[src/rtl/ccu_pkg.sv]
// Shared cache-coherence definitions: line-address geometry and type, common to
// the conflict gate and the in-flight tracker.
package ccu_pkg;

  localparam int unsigned ADDR_WIDTH_DEF  = 48;
  localparam int unsigned LINE_OFFSET_DEF = 6;
  localparam int unsigned LINE_WIDTH_DEF  = ADDR_WIDTH_DEF - LINE_OFFSET_DEF;

  typedef logic [LINE_WIDTH_DEF-1:0] line_addr_t;

  function automatic line_addr_t line_of(input logic [ADDR_WIDTH_DEF-1:0] addr);
    return addr[ADDR_WIDTH_DEF-1:LINE_OFFSET_DEF];
  endfunction

endpackage

[src/rtl/ccu_conflict_gate_if.sv]
// Bundle of the gate's request, tracker-lookup, tracker-push and issue ports.
// Handshakes: a transfer happens on a cycle where valid and ready are both high;
// a valid source holds its payload stable until that cycle.
interface ccu_conflict_gate_if #(
  parameter int ADDR_WIDTH  = ccu_pkg::ADDR_WIDTH_DEF,
  parameter int ID_WIDTH    = 4,
  parameter int LINE_OFFSET = ccu_pkg::LINE_OFFSET_DEF
);
  import ccu_pkg::*;

  logic                              req_valid_i;
  logic                              req_ready_o;
  logic [ADDR_WIDTH-1:0]             req_addr_i;
  logic [ID_WIDTH-1:0]               req_id_i;
  logic                              req_we_i;

  logic [ADDR_WIDTH-LINE_OFFSET-1:0] lookup_addr_o;
  logic                              lookup_match_i;

  logic                              trk_push_o;
  logic [ADDR_WIDTH-LINE_OFFSET-1:0] trk_data_o;
  logic                              trk_full_i;

  logic                              issue_valid_o;
  logic                              issue_ready_i;
  logic [ADDR_WIDTH-1:0]             issue_addr_o;
  logic [ID_WIDTH-1:0]               issue_id_o;
  logic                              issue_we_o;

  // master: the gate itself; slave: upstream, tracker and downstream around it
  modport master (
    input  req_valid_i, req_addr_i, req_id_i, req_we_i,
    input  lookup_match_i, trk_full_i, issue_ready_i,
    output req_ready_o, lookup_addr_o, trk_push_o, trk_data_o,
    output issue_valid_o, issue_addr_o, issue_id_o, issue_we_o
  );

  modport slave (
    output req_valid_i, req_addr_i, req_id_i, req_we_i,
    output lookup_match_i, trk_full_i, issue_ready_i,
    input  req_ready_o, lookup_addr_o, trk_push_o, trk_data_o,
    input  issue_valid_o, issue_addr_o, issue_id_o, issue_we_o
  );

endinterface

[src/rtl/ccu_conflict_gate.sv]
// Holds one request, waits until its cache line is neither in flight nor the
// tracker full, records it in the tracker, then issues it downstream in order.
module ccu_conflict_gate
  import ccu_pkg::*;
#(
  parameter int ADDR_WIDTH  = ADDR_WIDTH_DEF,
  parameter int ID_WIDTH    = 4,
  parameter int LINE_OFFSET = LINE_OFFSET_DEF,
  parameter int CNT_WIDTH   = 16
) (
  input  logic                 clk_i,
  input  logic                 rst_i,
  ccu_conflict_gate_if.master  bus,
  output logic [CNT_WIDTH-1:0] stall_cnt_o,
  output logic                 busy_o,
  output logic [1:0]           state_dbg_o
);

  typedef enum logic [1:0] {
    S_IDLE  = 2'd0,
    S_CHECK = 2'd1,
    S_ISSUE = 2'd2
  } state_t;

  state_t                            state_q;
  logic [ADDR_WIDTH-1:0]             addr_q;
  logic [ID_WIDTH-1:0]               id_q;
  logic                              we_q;
  logic [CNT_WIDTH-1:0]              cnt_q;
  logic [ADDR_WIDTH-LINE_OFFSET-1:0] line_q;
  logic                              in_check;
  logic                              blocked;
  logic                              accept;

  assign line_q   = addr_q[ADDR_WIDTH-1:LINE_OFFSET];
  assign in_check = (state_q == S_CHECK);
  // lookup_match_i already reflects this cycle's tracker contents; no pop bypass
  assign blocked  = bus.lookup_match_i || bus.trk_full_i;

  assign bus.req_ready_o   = (state_q == S_IDLE) || ((state_q == S_ISSUE) && bus.issue_ready_i);
  assign accept            = bus.req_valid_i && bus.req_ready_o;

  assign bus.lookup_addr_o = in_check ? line_q : '0;
  assign bus.trk_push_o    = in_check && !blocked;
  assign bus.trk_data_o    = line_q;

  assign bus.issue_valid_o = (state_q == S_ISSUE);
  assign bus.issue_addr_o  = addr_q;
  assign bus.issue_id_o    = id_q;
  assign bus.issue_we_o    = we_q;

  assign stall_cnt_o = cnt_q;
  assign busy_o      = (state_q != S_IDLE);
  assign state_dbg_o = state_q;

  always_ff @(posedge clk_i) begin
    if (rst_i) begin
      state_q <= S_IDLE;
      addr_q  <= '0;
      id_q    <= '0;
      we_q    <= 1'b0;
      cnt_q   <= '0;
    end else begin
      // Accept can only happen in IDLE or on the ISSUE handoff cycle, so the
      // holding register is never overwritten while still needed.
      if (accept) begin
        addr_q <= bus.req_addr_i;
        id_q   <= bus.req_id_i;
        we_q   <= bus.req_we_i;
      end
      case (state_q)
        S_IDLE: begin
          if (accept) state_q <= S_CHECK;
        end
        S_CHECK: begin
          if (blocked) begin
            if (cnt_q != '1) cnt_q <= cnt_q + CNT_WIDTH'(1);
          end else begin
            state_q <= S_ISSUE;
          end
        end
        S_ISSUE: begin
          if (bus.issue_ready_i) state_q <= accept ? S_CHECK : S_IDLE;
        end
        default: state_q <= S_IDLE;
      endcase
    end
  end

endmodule

[src/flat_wrapper.sv]
// flat-port wrapper written by rule: the top's interface ports become plain ports
module ccu_conflict_gate_flat import ccu_pkg::*;
#(
  parameter int ADDR_WIDTH  = ADDR_WIDTH_DEF,
  parameter int ID_WIDTH    = 4,
  parameter int LINE_OFFSET = LINE_OFFSET_DEF,
  parameter int CNT_WIDTH   = 16
)
  (clk_i, rst_i, stall_cnt_o, busy_o, state_dbg_o, bus_req_valid_i, bus_req_addr_i, bus_req_id_i, bus_req_we_i, bus_lookup_match_i, bus_trk_full_i, bus_issue_ready_i, bus_req_ready_o, bus_lookup_addr_o, bus_trk_push_o, bus_trk_data_o, bus_issue_valid_o, bus_issue_addr_o, bus_issue_id_o, bus_issue_we_o);
  ccu_conflict_gate_if #(.ADDR_WIDTH(ADDR_WIDTH), .ID_WIDTH(ID_WIDTH), .LINE_OFFSET(LINE_OFFSET)) bus_i ();
  input  logic clk_i;
  input  logic rst_i;
  output logic [CNT_WIDTH-1:0] stall_cnt_o;
  output logic busy_o;
  output logic [1:0] state_dbg_o;
  input wire logic [$bits(bus_i.req_valid_i)-1:0] bus_req_valid_i;
  input wire logic [$bits(bus_i.req_addr_i)-1:0] bus_req_addr_i;
  input wire logic [$bits(bus_i.req_id_i)-1:0] bus_req_id_i;
  input wire logic [$bits(bus_i.req_we_i)-1:0] bus_req_we_i;
  input wire logic [$bits(bus_i.lookup_match_i)-1:0] bus_lookup_match_i;
  input wire logic [$bits(bus_i.trk_full_i)-1:0] bus_trk_full_i;
  input wire logic [$bits(bus_i.issue_ready_i)-1:0] bus_issue_ready_i;
  output wire logic [$bits(bus_i.req_ready_o)-1:0] bus_req_ready_o;
  output wire logic [$bits(bus_i.lookup_addr_o)-1:0] bus_lookup_addr_o;
  output wire logic [$bits(bus_i.trk_push_o)-1:0] bus_trk_push_o;
  output wire logic [$bits(bus_i.trk_data_o)-1:0] bus_trk_data_o;
  output wire logic [$bits(bus_i.issue_valid_o)-1:0] bus_issue_valid_o;
  output wire logic [$bits(bus_i.issue_addr_o)-1:0] bus_issue_addr_o;
  output wire logic [$bits(bus_i.issue_id_o)-1:0] bus_issue_id_o;
  output wire logic [$bits(bus_i.issue_we_o)-1:0] bus_issue_we_o;
  assign bus_i.req_valid_i = bus_req_valid_i;
  assign bus_i.req_addr_i = bus_req_addr_i;
  assign bus_i.req_id_i = bus_req_id_i;
  assign bus_i.req_we_i = bus_req_we_i;
  assign bus_i.lookup_match_i = bus_lookup_match_i;
  assign bus_i.trk_full_i = bus_trk_full_i;
  assign bus_i.issue_ready_i = bus_issue_ready_i;
  assign bus_req_ready_o = bus_i.req_ready_o;
  assign bus_lookup_addr_o = bus_i.lookup_addr_o;
  assign bus_trk_push_o = bus_i.trk_push_o;
  assign bus_trk_data_o = bus_i.trk_data_o;
  assign bus_issue_valid_o = bus_i.issue_valid_o;
  assign bus_issue_addr_o = bus_i.issue_addr_o;
  assign bus_issue_id_o = bus_i.issue_id_o;
  assign bus_issue_we_o = bus_i.issue_we_o;
  ccu_conflict_gate #(.ADDR_WIDTH(ADDR_WIDTH), .ID_WIDTH(ID_WIDTH), .LINE_OFFSET(LINE_OFFSET), .CNT_WIDTH(CNT_WIDTH)) u_core (.clk_i(clk_i), .rst_i(rst_i), .bus(bus_i), .stall_cnt_o(stall_cnt_o), .busy_o(busy_o), .state_dbg_o(state_dbg_o));
endmodule
[config.mk]
export PLATFORM = asap7
export DESIGN_NAME = ccu_conflict_gate_flat
export DESIGN_NICKNAME = d
export VERILOG_FILES = /design/src/rtl/ccu_pkg.sv /design/src/rtl/ccu_conflict_gate_if.sv /design/src/rtl/ccu_conflict_gate.sv /design/src/flat_wrapper.sv
export SDC_FILE = /design/constraint.sdc
export NUM_CORES = 1
export LEC_CHECK = 0
export BUFFER_PORTS_ARGS = -buffer_cell BUFx4_ASAP7_75t_R
export CORE_MARGIN = 1
export CORE_UTILIZATION = 44
export CORNER = WC
export CTS_BUF_LIST = BUFx4_ASAP7_75t_R
export CTS_CLUSTER_SIZE = 25
export DETAILED_ROUTE_END_ITERATION = 8
export GPL_ROUTABILITY_DRIVEN = 0
export PLACE_DENSITY = 0.8
export SYNTH_ARGS = -nofsm -noshare
export SYNTH_HDL_FRONTEND = slang
export SYNTH_SLANG_ARGS = --single-unit
[constraint.sdc]
# times in ps, capacitances in fF
create_clock -name clk_i -period 400 [get_ports clk_i]
set_input_delay 0 -clock clk_i [delete_from_list [all_inputs] [get_ports clk_i]]
set_output_delay 0 -clock clk_i [all_outputs]
set_load 2 [all_outputs]
==> impl_metrics.yaml, run 1 <==
timing:
  fmax_mhz: 2487
  tightestPinTransition_ps: 134.7
  slew-limit-headroom: 0.5790
  hold_ws_ps: 7.691
  hold_viol: 0
  setup_viol: 1
  fin_crit_ps: 402.1
  finClkSkew_ps: 5.592
  period_share: 1.005
  rsz0062_at_grt: "true"
  setup_ws_ps: -2.055
  slew_violations: 0
worst_setup_path:
  r2r-start: "u_core.stall_cnt_o[0]"
  critPathKind: "reg -> reg"
  worst_ep_arrival_time_ps: 470
  slowest_delay_ps: 83
  worst_r2r_endpoint: "u_core.stall_cnt_o[7]"
  cpMostUsedCell: "OR4x1"
  rrSetupSlack_ps: -2
  r2r_cells: 6
  crit_slowest_cell: "DFFHQNx1"
  startpoint: "u_core.stall_cnt_o[0]"
  cp_cell_sequence: "OR4x1 -> OR4x1 -> BUFx3 -> OR4x2 -> OR2x2 -> AOI21x1"
  cp-start-kind: "flop"
  path_max_fanout: 5
  critical_path.top_delay_family: "simple AND/OR/NAND/NOR gates"
  cp_data_required_time_ps: 468
  cp.depth: 6
  crit_buf_inv: 1
  endpoint_kind: "flop"
clock_tree:
  numCtsBuffers: 9
  clk_pin_slew_worst_paths_ps: 33
  h-tree-depth: 3
  clock_latency_ps: 89
  clockBufferDepth: 2
  cts_tree: "built"
  clock-sinks: 71
  ctsRootBufferMaster: "BUFx4"
detailed_routing:
  drt_iter0_drc: 82
  wl_m3_um: 733
  dr.pass1.iters: 3
  drt-vias-per-instance: 6.375
  wl_m4_um: 138
  ant_nets: 0
  routed_wl_mm: 1.517
  vias: 5215
  wl_per_cell_um: 1.855
  drc_errors: 0
  m2_length_um: 536
synth:
  syn_area_um2: 55.07
  synth-seq-area-share: 0.3760
  synth.distinct_cells: 26
  ys_ff_latch: 71
  synth_fp_nets: 548
  ys_warn_count: 1
  syn_area_per_cell_um2: 0.1126
  synth_cells: 489
layout:
  stdcell_area_um2: 82.51
  finalCoreUtilization: 0.6700
  area_growth_syn_to_layout_pct: 49.83
  antenna_cells: 0
  nets: 792
  drive_above_1_share: 0.6250
  final_cells: 818
  nFillCells: 616
min_path:
  hold-path-endpoint: "u_core.state_dbg_o[0]"
  hp-class: "in -> reg"
  min_path_cells: 4
  min_from: "bus_lookup_match_i"
pwr:
  seq_power_share: 0.433
  clockPowerShare: 0.222
  power_mw: 0.4224
  ir_worst_vdd_mv: 4.082
  powerDensity_nw_per_um2: 5120
  switching_share: 0.2792
  leakage_nw: 1324
  pwr-share-comb: 0.345
  power.switching_mw: 0.1179
  p_int_mw: 0.3032
die:
  die_w_um: 13.19
  io_pins: 218
  start_util: 0.4472
  dieHeight_um: 13.19
  dieArea_um2: 173.9
  rows: 41
  coreArea_um2: 123.1
global_routing:
  grt_pass1_vias: 4954
  grt_max_degree: 55
  grt_use_total: 0.1059
  grt_pass1_wl_mm: 2.413
  grt-ovfl-total: 0
run:
  cap_violations: 0
placed_design:
  hpwl_mm: 1.061
  dp.cells: 686
  placed_area_um2: 72.30
  portBuffers: 217
status:
  outcome: "finished, violations left"
  failed_checks: "setup timing"
-- sequential cells by signal (all words and copies together), names as in the netlist --
| name | flops |
|---|---|
| u_core.bus.issue_addr_o | 48 |
| u_core.bus.issue_id_o | 4 |
| u_core.stall_cnt_o | 16 |
| u_core.bus.issue_we_o | 1 |
| u_core.state_dbg_o | 2 |
-- metal layers --
metal	share of wire	track usage	vias up
M7	0	0	-
M6	0	0	0
M5	0.072	0.05553	0
M4	0.091	0.03232	144
M3	0.48	0.2110	404
M2	0.35	0.2218	2663
M1	-	-	2004
-- worst max path at each step --
stage                                        end  slack, ps
after floorplan           u_core.stall_cnt_o[15]        -21
after global placement     u_core.stall_cnt_o[7]         -6
after detailed placement   u_core.stall_cnt_o[7]        -10
after CTS                  u_core.stall_cnt_o[7]         -2
after global routing       u_core.stall_cnt_o[7]        -12
final                      u_core.stall_cnt_o[7]         -2
-- cell usage after synthesis --
library cell	instances	area, um2
BUFx6f	1	0.1458
AOI21x1	4	0.4666
NOR3x2	1	0.2916
NAND2x1	8	0.6998
AND2x2	5	0.4374
OR2x2	4	0.3499
OR4x1	4	0.4082
OA21x2	1	0.1021
XNOR2x2	1	0.1604
DFFHQNx1	71	20.70
OR5x1	1	0.1166
AO21x1	53	4.636
BUFx2	131	9.550
AOI211x1	3	0.5249
XNOR2x1	2	0.3499
INVx2	1	0.05832
NOR2x1	2	0.1750
OR3x1	9	0.7873
AND3x2	2	0.2041
OA211x2	56	6.532
AND3x1	46	4.024
OAI21x1	4	0.4666
OR5x2	1	0.1312
BUFx3	1	0.08748
OR4x2	4	0.4666
INVx1	73	3.193
-- tightest hold or removal path: stages --
cell and delay [ps]:
BUFx4 36, NOR2x1 19, OR3x1 45, AOI21x1 20
-- cells by family (layout without fill, tap and decap cells) --
logic type / count (synthesis) / in the layout / synth area share
DFF: 71 / 71 / 0.3760
buffers and inverters: 207 / 454 / 0.2367
AOI/OAI and AO/OA: 121 / 121 / 0.2311
and+or+nand+nor: 87 / 87 / 0.1469
xor gates and xnor gates: 3 / 3 / 0.009267
-- what timing repair did --
| item | in CTS | in global routing |
|---|---|---|
| gates cloned | 0 | 0 |
| setup buffers | 2 | 3 |
| endpoints found under the setup margin | 38 | 9 |
| pin swaps | 5 | 3 |
| hold endpoints to repair | 63 | 0 |
| gates resized for setup | 6 | 3 |
| hold buffers | 113 | 0 |
-- cell type report --
type,count,area [um2],area share
Tap cell,82,2.391,0.02898
Clock inverter,3,0.1750,0.002121
Sequential cell,71,20.72,0.2511
Inverter,74,3.295,0.03994
Multi-Input combinational cell,211,21.35,0.2587
Timing Repair Buffer,366,33.46,0.4055
Clock buffer,11,1.123,0.01361
-- cells in the final DEF (no fill, tap or decap), types with 2 or more instances in the layout --
master / count
AND3x2: 2
AOI21x1: 4
AO21x1: 53
OR2x2: 4
OR4x1: 4
NOR2x1: 2
AOI211x1: 3
BUFx3: 6
INVx2: 5
OR4x2: 4
OR3x1: 8
AND2x2: 5
OAI21x1: 4
XNOR2x1: 2
OA211x2: 56
AND3x1: 46
DFFHQNx1: 70
NAND2x1: 8
INVx1: 71
BUFx4: 228
BUFx2: 140
-- power groups by stage --
stage / combinational, mW / sequential (mW) / clock (mW)
final: 0.146 / 0.183 / 0.0936
after detailed placement: 0.129 / 0.189 / 0
after CTS: 0.145 / 0.183 / 0.0946
after floorplan: 0.0883 / 0.189 / 0
after global placement: 0.128 / 0.189 / 0
after global routing: 0.152 / 0.184 / 0.100
-- per-stage QoR --
stage | TNS, ps | worst slack, ps
after floorplan | -92.30 | -21.22
after global routing | -30.37 | -12.18
final | -2.055 | -2.055
after CTS | -1.693 | -1.693
after global placement | -11.10 | -6.254
after detailed placement | -23.42 | -10.25
Note: power is estimated with default switching activity, not from simulation.
==> run 2, diff against run 1 <==
--- a/config.mk
+++ b/config.mk
@@ -6,6 +6,7 @@
 export NUM_CORES = 1
 export LEC_CHECK = 0
 export BUFFER_PORTS_ARGS = -buffer_cell BUFx4_ASAP7_75t_R
+export CORE_ASPECT_RATIO = 0.5
 export CORE_MARGIN = 1
 export CORE_UTILIZATION = 44
 export CORNER = WC
==> impl_metrics.yaml, run 2 (synthesis results as in run 1) <==
status:
  outcome: "finished, violations left"
  failed_checks: "setup timing"
clock_tree:
  clockBufferDepth: 2
  numCtsBuffers: 9
  clk_pin_slew_worst_paths_ps: 35
  ctsRootBufferMaster: "BUFx4"
  clock-sinks: 71
  clock_latency_ps: 92
  h-tree-depth: 3
  cts_tree: "built"
global_routing:
  grt_pass1_wl_mm: 2.264
  grt_max_degree: 67
  grt_use_total: 0.09804
  grt_pass1_vias: 4853
  grt-ovfl-total: 0
placed_design:
  hpwl_mm: 1.006
  dp.cells: 660
  placed_area_um2: 71.41
  portBuffers: 217
detailed_routing:
  vias: 5095
  ant_nets: 0
  wl_per_cell_um: 1.838
  drt-vias-per-instance: 6.433
  drt_iter0_drc: 135
  dr.pass1.iters: 4
  drc_errors: 0
  routed_wl_mm: 1.456
worst_setup_path:
  crit_slowest_cell: "DFFHQNx1"
  r2r_cells: 6
  cp-endpoint: "u_core.stall_cnt_o[12]"
  cp.depth: 6
  crit_buf_inv: 1
  cp_data_required_time_ps: 473
  cp_cell_sequence: "OR4x1 -> OR4x1 -> BUFx3 -> OR4x1 -> NAND2x1 -> OA211x2"
  cp-start-kind: "flop"
  worst_ep_arrival_time_ps: 475
  startpoint: "u_core.stall_cnt_o[2]"
  critical_path.top_delay_family: "simple AND/OR/NAND/NOR gates"
  cpMostUsedCell: "OR4x1"
  path_max_fanout: 4
  worst_r2r_endpoint: "u_core.stall_cnt_o[12]"
  r2r-start: "u_core.stall_cnt_o[2]"
  slowest_delay_ps: 87
  critPathKind: "reg -> reg"
  endpoint_kind: "flop"
  rrSetupSlack_ps: -2
die:
  io_pins: 218
  rows: 29
  dieArea_um2: 176.6
  start_util: 0.4460
  die_w_um: 17.82
  dieHeight_um: 9.911
  coreArea_um2: 123.5
timing:
  hold_viol: 0
  hold_ws_ps: 12.03
  period_share: 1.006
  totalNegativeSetupSlack_ps: -4.675
  fmax_mhz: 2486
  rsz0062_at_grt: "true"
  setup_viol: 3
  tightestPinTransition_ps: 193.9
  slew-limit-headroom: 0.3941
  fin_crit_ps: 402.3
  finClkSkew_ps: 6.409
  slew_violations: 0
  setup_ws_ps: -2.261
layout:
  nFillCells: 633
  largest_reg_flops: 48
  layout_common_cells: "BUFx4, BUFx2, INVx1, DFFHQNx1, OA211x2"
  nets: 788
  final_cells: 792
  stdcell_area_um2: 81.47
  multiInputGateArea_um2: 21.35
  drive_above_1_share: 0.6240
  layout_commonest_cell: "BUFx4"
  area_growth_syn_to_layout_pct: 47.95
  regArea_um2: 20.72
  antenna_cells: 0
run:
  cap_violations: 0
pwr:
  powerDensity_nw_per_um2: 5238
  leakage_nw: 1312
  ir_worst_vdd_mv: 2.310
min_path:
  min_from: "bus_lookup_match_i"
  hp-class: "in -> reg"
-- run 2: layout make-up --
cell class,count,area share
clock buffer,11,0.01378
timing repair buffer,362,0.4050
tap,58,0.02076
sequential,71,0.2543
clock inverter,5,0.003937
inverter,74,0.04026
multi-input combinational,211,0.2620
-- run 2: stage by stage --
stage | utilization | setup slack [ps] | power (mW)
finish | 0.6599 | -2.261 | 0.4267
global route | 0.6599 | -7.917 | 0.4382
CTS | 0.6584 | 2.518 | 0.4266
detailed placement | 0.5784 | -11.50 | 0.3177
global placement | 0.5784 | -7.183 | 0.3166
floorplan | - | -21.22 | 0.2776
-- run 2: how the worst min path moves through the flow --
stage	end	slack, ps	depth (start not counted)
2_1_floorplan	u_core.state_dbg_o[1]	18	2
3_3_place_gp	u_core.stall_cnt_o[15]	40	2
3_5_place_dp	u_core.state_dbg_o[0]	40	2
4_1_cts	u_core.state_dbg_o[1]	10	5
5_1_grt	u_core.state_dbg_o[1]	8	5
6_report	u_core.state_dbg_o[1]	12	5
-- run 2: layer usage --
| metal | vias to the layer above | GRT usage | routed length [um] |
|---|---|---|---|
| M1 | 1998 | - | - |
| M2 | 2537 | 0.1825 | 470 |
| M3 | 378 | 0.2112 | 743 |
| M4 | 182 | 0.03687 | 119 |
| M5 | 0 | 0.04636 | 123 |
| M6 | 0 | 0 | 0 |
| M7 | - | 0 | 0 |
-- run 2: worst reg2reg max path: cells and delay by family, from the launching register on --
| kind | cells | stage delay, ps |
|---|---|---|
| compound gates | 1 | 40 |
| buf+inv | 1 | 38 |
| flops | 1 | 87 |
| simple gates | 4 | 218 |
-- run 2: where the power goes --
part	leakage [nW]	internal, mW	total (mW)	switching (mW)
combinational	1090	0.0826	0.144	0.0604
clock	22.4	0.0416	0.0998	0.0582
sequential	195	0.180	0.183	0.00309
total	1310	0.304	0.427	0.122
-- run 2: timing repair --
| action | 4_1_cts | 5_1_grt |
|---|---|---|
| gates resized for setup | 6 | 2 |
| pin swaps | 2 | 3 |
| hold endpoints to repair | 58 | 0 |
| hold buffers | 113 | 0 |
| setup buffers | 1 | 2 |
| endpoints found under the setup margin | 51 | 45 |
==> run 3, diff against run 2 <==
--- a/config.mk
+++ b/config.mk
@@ -15,6 +15,7 @@
 export DETAILED_ROUTE_END_ITERATION = 8
 export GPL_ROUTABILITY_DRIVEN = 0
 export PLACE_DENSITY = 0.8
+export SETUP_SLACK_MARGIN = 15.0
 export SYNTH_ARGS = -nofsm -noshare
 export SYNTH_HDL_FRONTEND = slang
 export SYNTH_SLANG_ARGS = --single-unit
==> impl_metrics.yaml, run 3 (synthesis results as in run 1) <==
clock_tree:
  clock_latency_ps: 89
  clockBufferDepth: 2
  numCtsBuffers: 9
  clock-sinks: 71
  ctsRootBufferMaster: "BUFx4"
  clk_pin_slew_worst_paths_ps: 32
  h-tree-depth: 3
  cts_tree: "built"
timing:
  setup_viol: 3
  fmax_mhz: 2494
  hold_viol: 0
  fin_crit_ps: 400.9
  rsz0062_at_grt: "true"
  slew_violations: 0
  period_share: 1.002
  slew-limit-headroom: 0.5962
  finClkSkew_ps: 6.026
  tightestPinTransition_ps: 129.2
  setup_ws_ps: -0.9271
global_routing:
  grt_max_degree: 55
  grt_pass1_vias: 4976
  grt-ovfl-total: 0
  grt_use_total: 0.09939
  grt_pass1_wl_mm: 2.318
layout:
  largest_reg_flops: 48
  area_growth_syn_to_layout_pct: 49.03
  layout_common_cells: "BUFx4, BUFx2, INVx1, DFFHQNx1, OA211x2"
  drive_above_1_share: 0.6274
  layout_commonest_cell: "BUFx4"
  final_cells: 796
  antenna_cells: 0
  nets: 794
  finalCoreUtilization: 0.6647
status:
  failed_checks: "setup timing"
  outcome: "finished, violations left"
pwr:
  ir_worst_vdd_mv: 1.822
  leakage_nw: 1330
  powerDensity_nw_per_um2: 5178
die:
  rows: 29
  dieHeight_um: 9.911
  start_util: 0.4460
  coreArea_um2: 123.5
  io_pins: 218
  dieArea_um2: 176.6
  die_w_um: 17.82
placed_design:
  hpwl_mm: 1.030
  portBuffers: 217
  dp.cells: 661
detailed_routing:
  drt-vias-per-instance: 6.480
  vias: 5158
  drc_errors: 0
  ant_nets: 0
  drt_iter0_drc: 105
  dr.pass1.iters: 3
  wl_per_cell_um: 1.824
  routed_wl_mm: 1.452
worst_setup_path:
  cp_cell_sequence: "OR4x1 -> OR4x1 -> BUFx3 -> OR4x1 -> NAND2x1 -> OA211x2"
  cp-start-kind: "flop"
  path_max_fanout: 4
  cp_data_required_time_ps: 470
  critPathKind: "reg -> reg"
  critical_path.top_delay_family: "simple AND/OR/NAND/NOR gates"
  slowest_delay_ps: 87
  endpoint_kind: "flop"
  crit_slowest_cell: "DFFHQNx1"
  cpMostUsedCell: "OR4x1"
  worst_ep_arrival_time_ps: 471
  crit_buf_inv: 1
run:
  cap_violations: 0
min_path:
  hp-class: "in -> reg"
run 3: worst paths after layout:
path                                              from                      to  slack [ps]  cells after the start
worst max-delay path             u_core.stall_cnt_o[2]  u_core.stall_cnt_o[12]        -0.9                      6
worst min-delay path                             rst_i   u_core.stall_cnt_o[0]          17                      5
worst max register to register   u_core.stall_cnt_o[2]  u_core.stall_cnt_o[12]        -0.9                      6
worst min register to register  u_core.stall_cnt_o[15]  u_core.stall_cnt_o[15]         102                      2
run 3: layer usage:
layer | GRT usage | wire [um]
M2 | 0.1935 | 489
M3 | 0.2100 | 722
M4 | 0.02984 | 107
M5 | 0.05061 | 133
M6 | 0 | 0
M7 | 0 | 0
run 3: timing repair:
item,4_1_cts,5_1_grt
hold buffers,115,0
hold endpoints to repair,58,0
setup buffers,3,3
setup endpoints to repair,52,39
gates resized for setup,3,7
pin swaps,3,5
run 3: where the power goes:
group | switching [mW] | leakage [nW] | internal (mW)
combinational | 0.0606 | 1110 | 0.0835
clock | 0.0534 | 21.6 | 0.0433
sequential | 0.00310 | 195 | 0.180
total | 0.117 | 1330 | 0.307
run 3: area by class of cell:
type                    instances  area, um2
clock buffers                  12      1.225
clock inverters                 2     0.1312
fillers                       631      41.39
inverters                      74      3.281
multi-input cells             211      21.40
flip-flops and latches         71      20.72
well taps                      58      1.691
repair buffers                368      33.62
run 3: metrics by stage:
step                hold slack, ps  cell area, um2  power (mW)  TNS, ps  setup slack, ps
global placement             39.38           71.66      0.3173   -10.67           -8.752
CTS                          12.16           81.66      0.4257        0            3.432
global route                 14.03           82.07      0.4376   -47.60           -10.44
detailed placement           39.40           71.66      0.3182   -22.89           -10.19
finish                       16.82           82.07      0.4250   -1.861          -0.9271
floorplan                    17.87           55.14      0.2778   -90.63           -21.01
run 3: worst min-delay path, delay by kind of cell:
family | cells | cell delay [ps]
compound gates | 1 | 15
buf+inv | 4 | 113
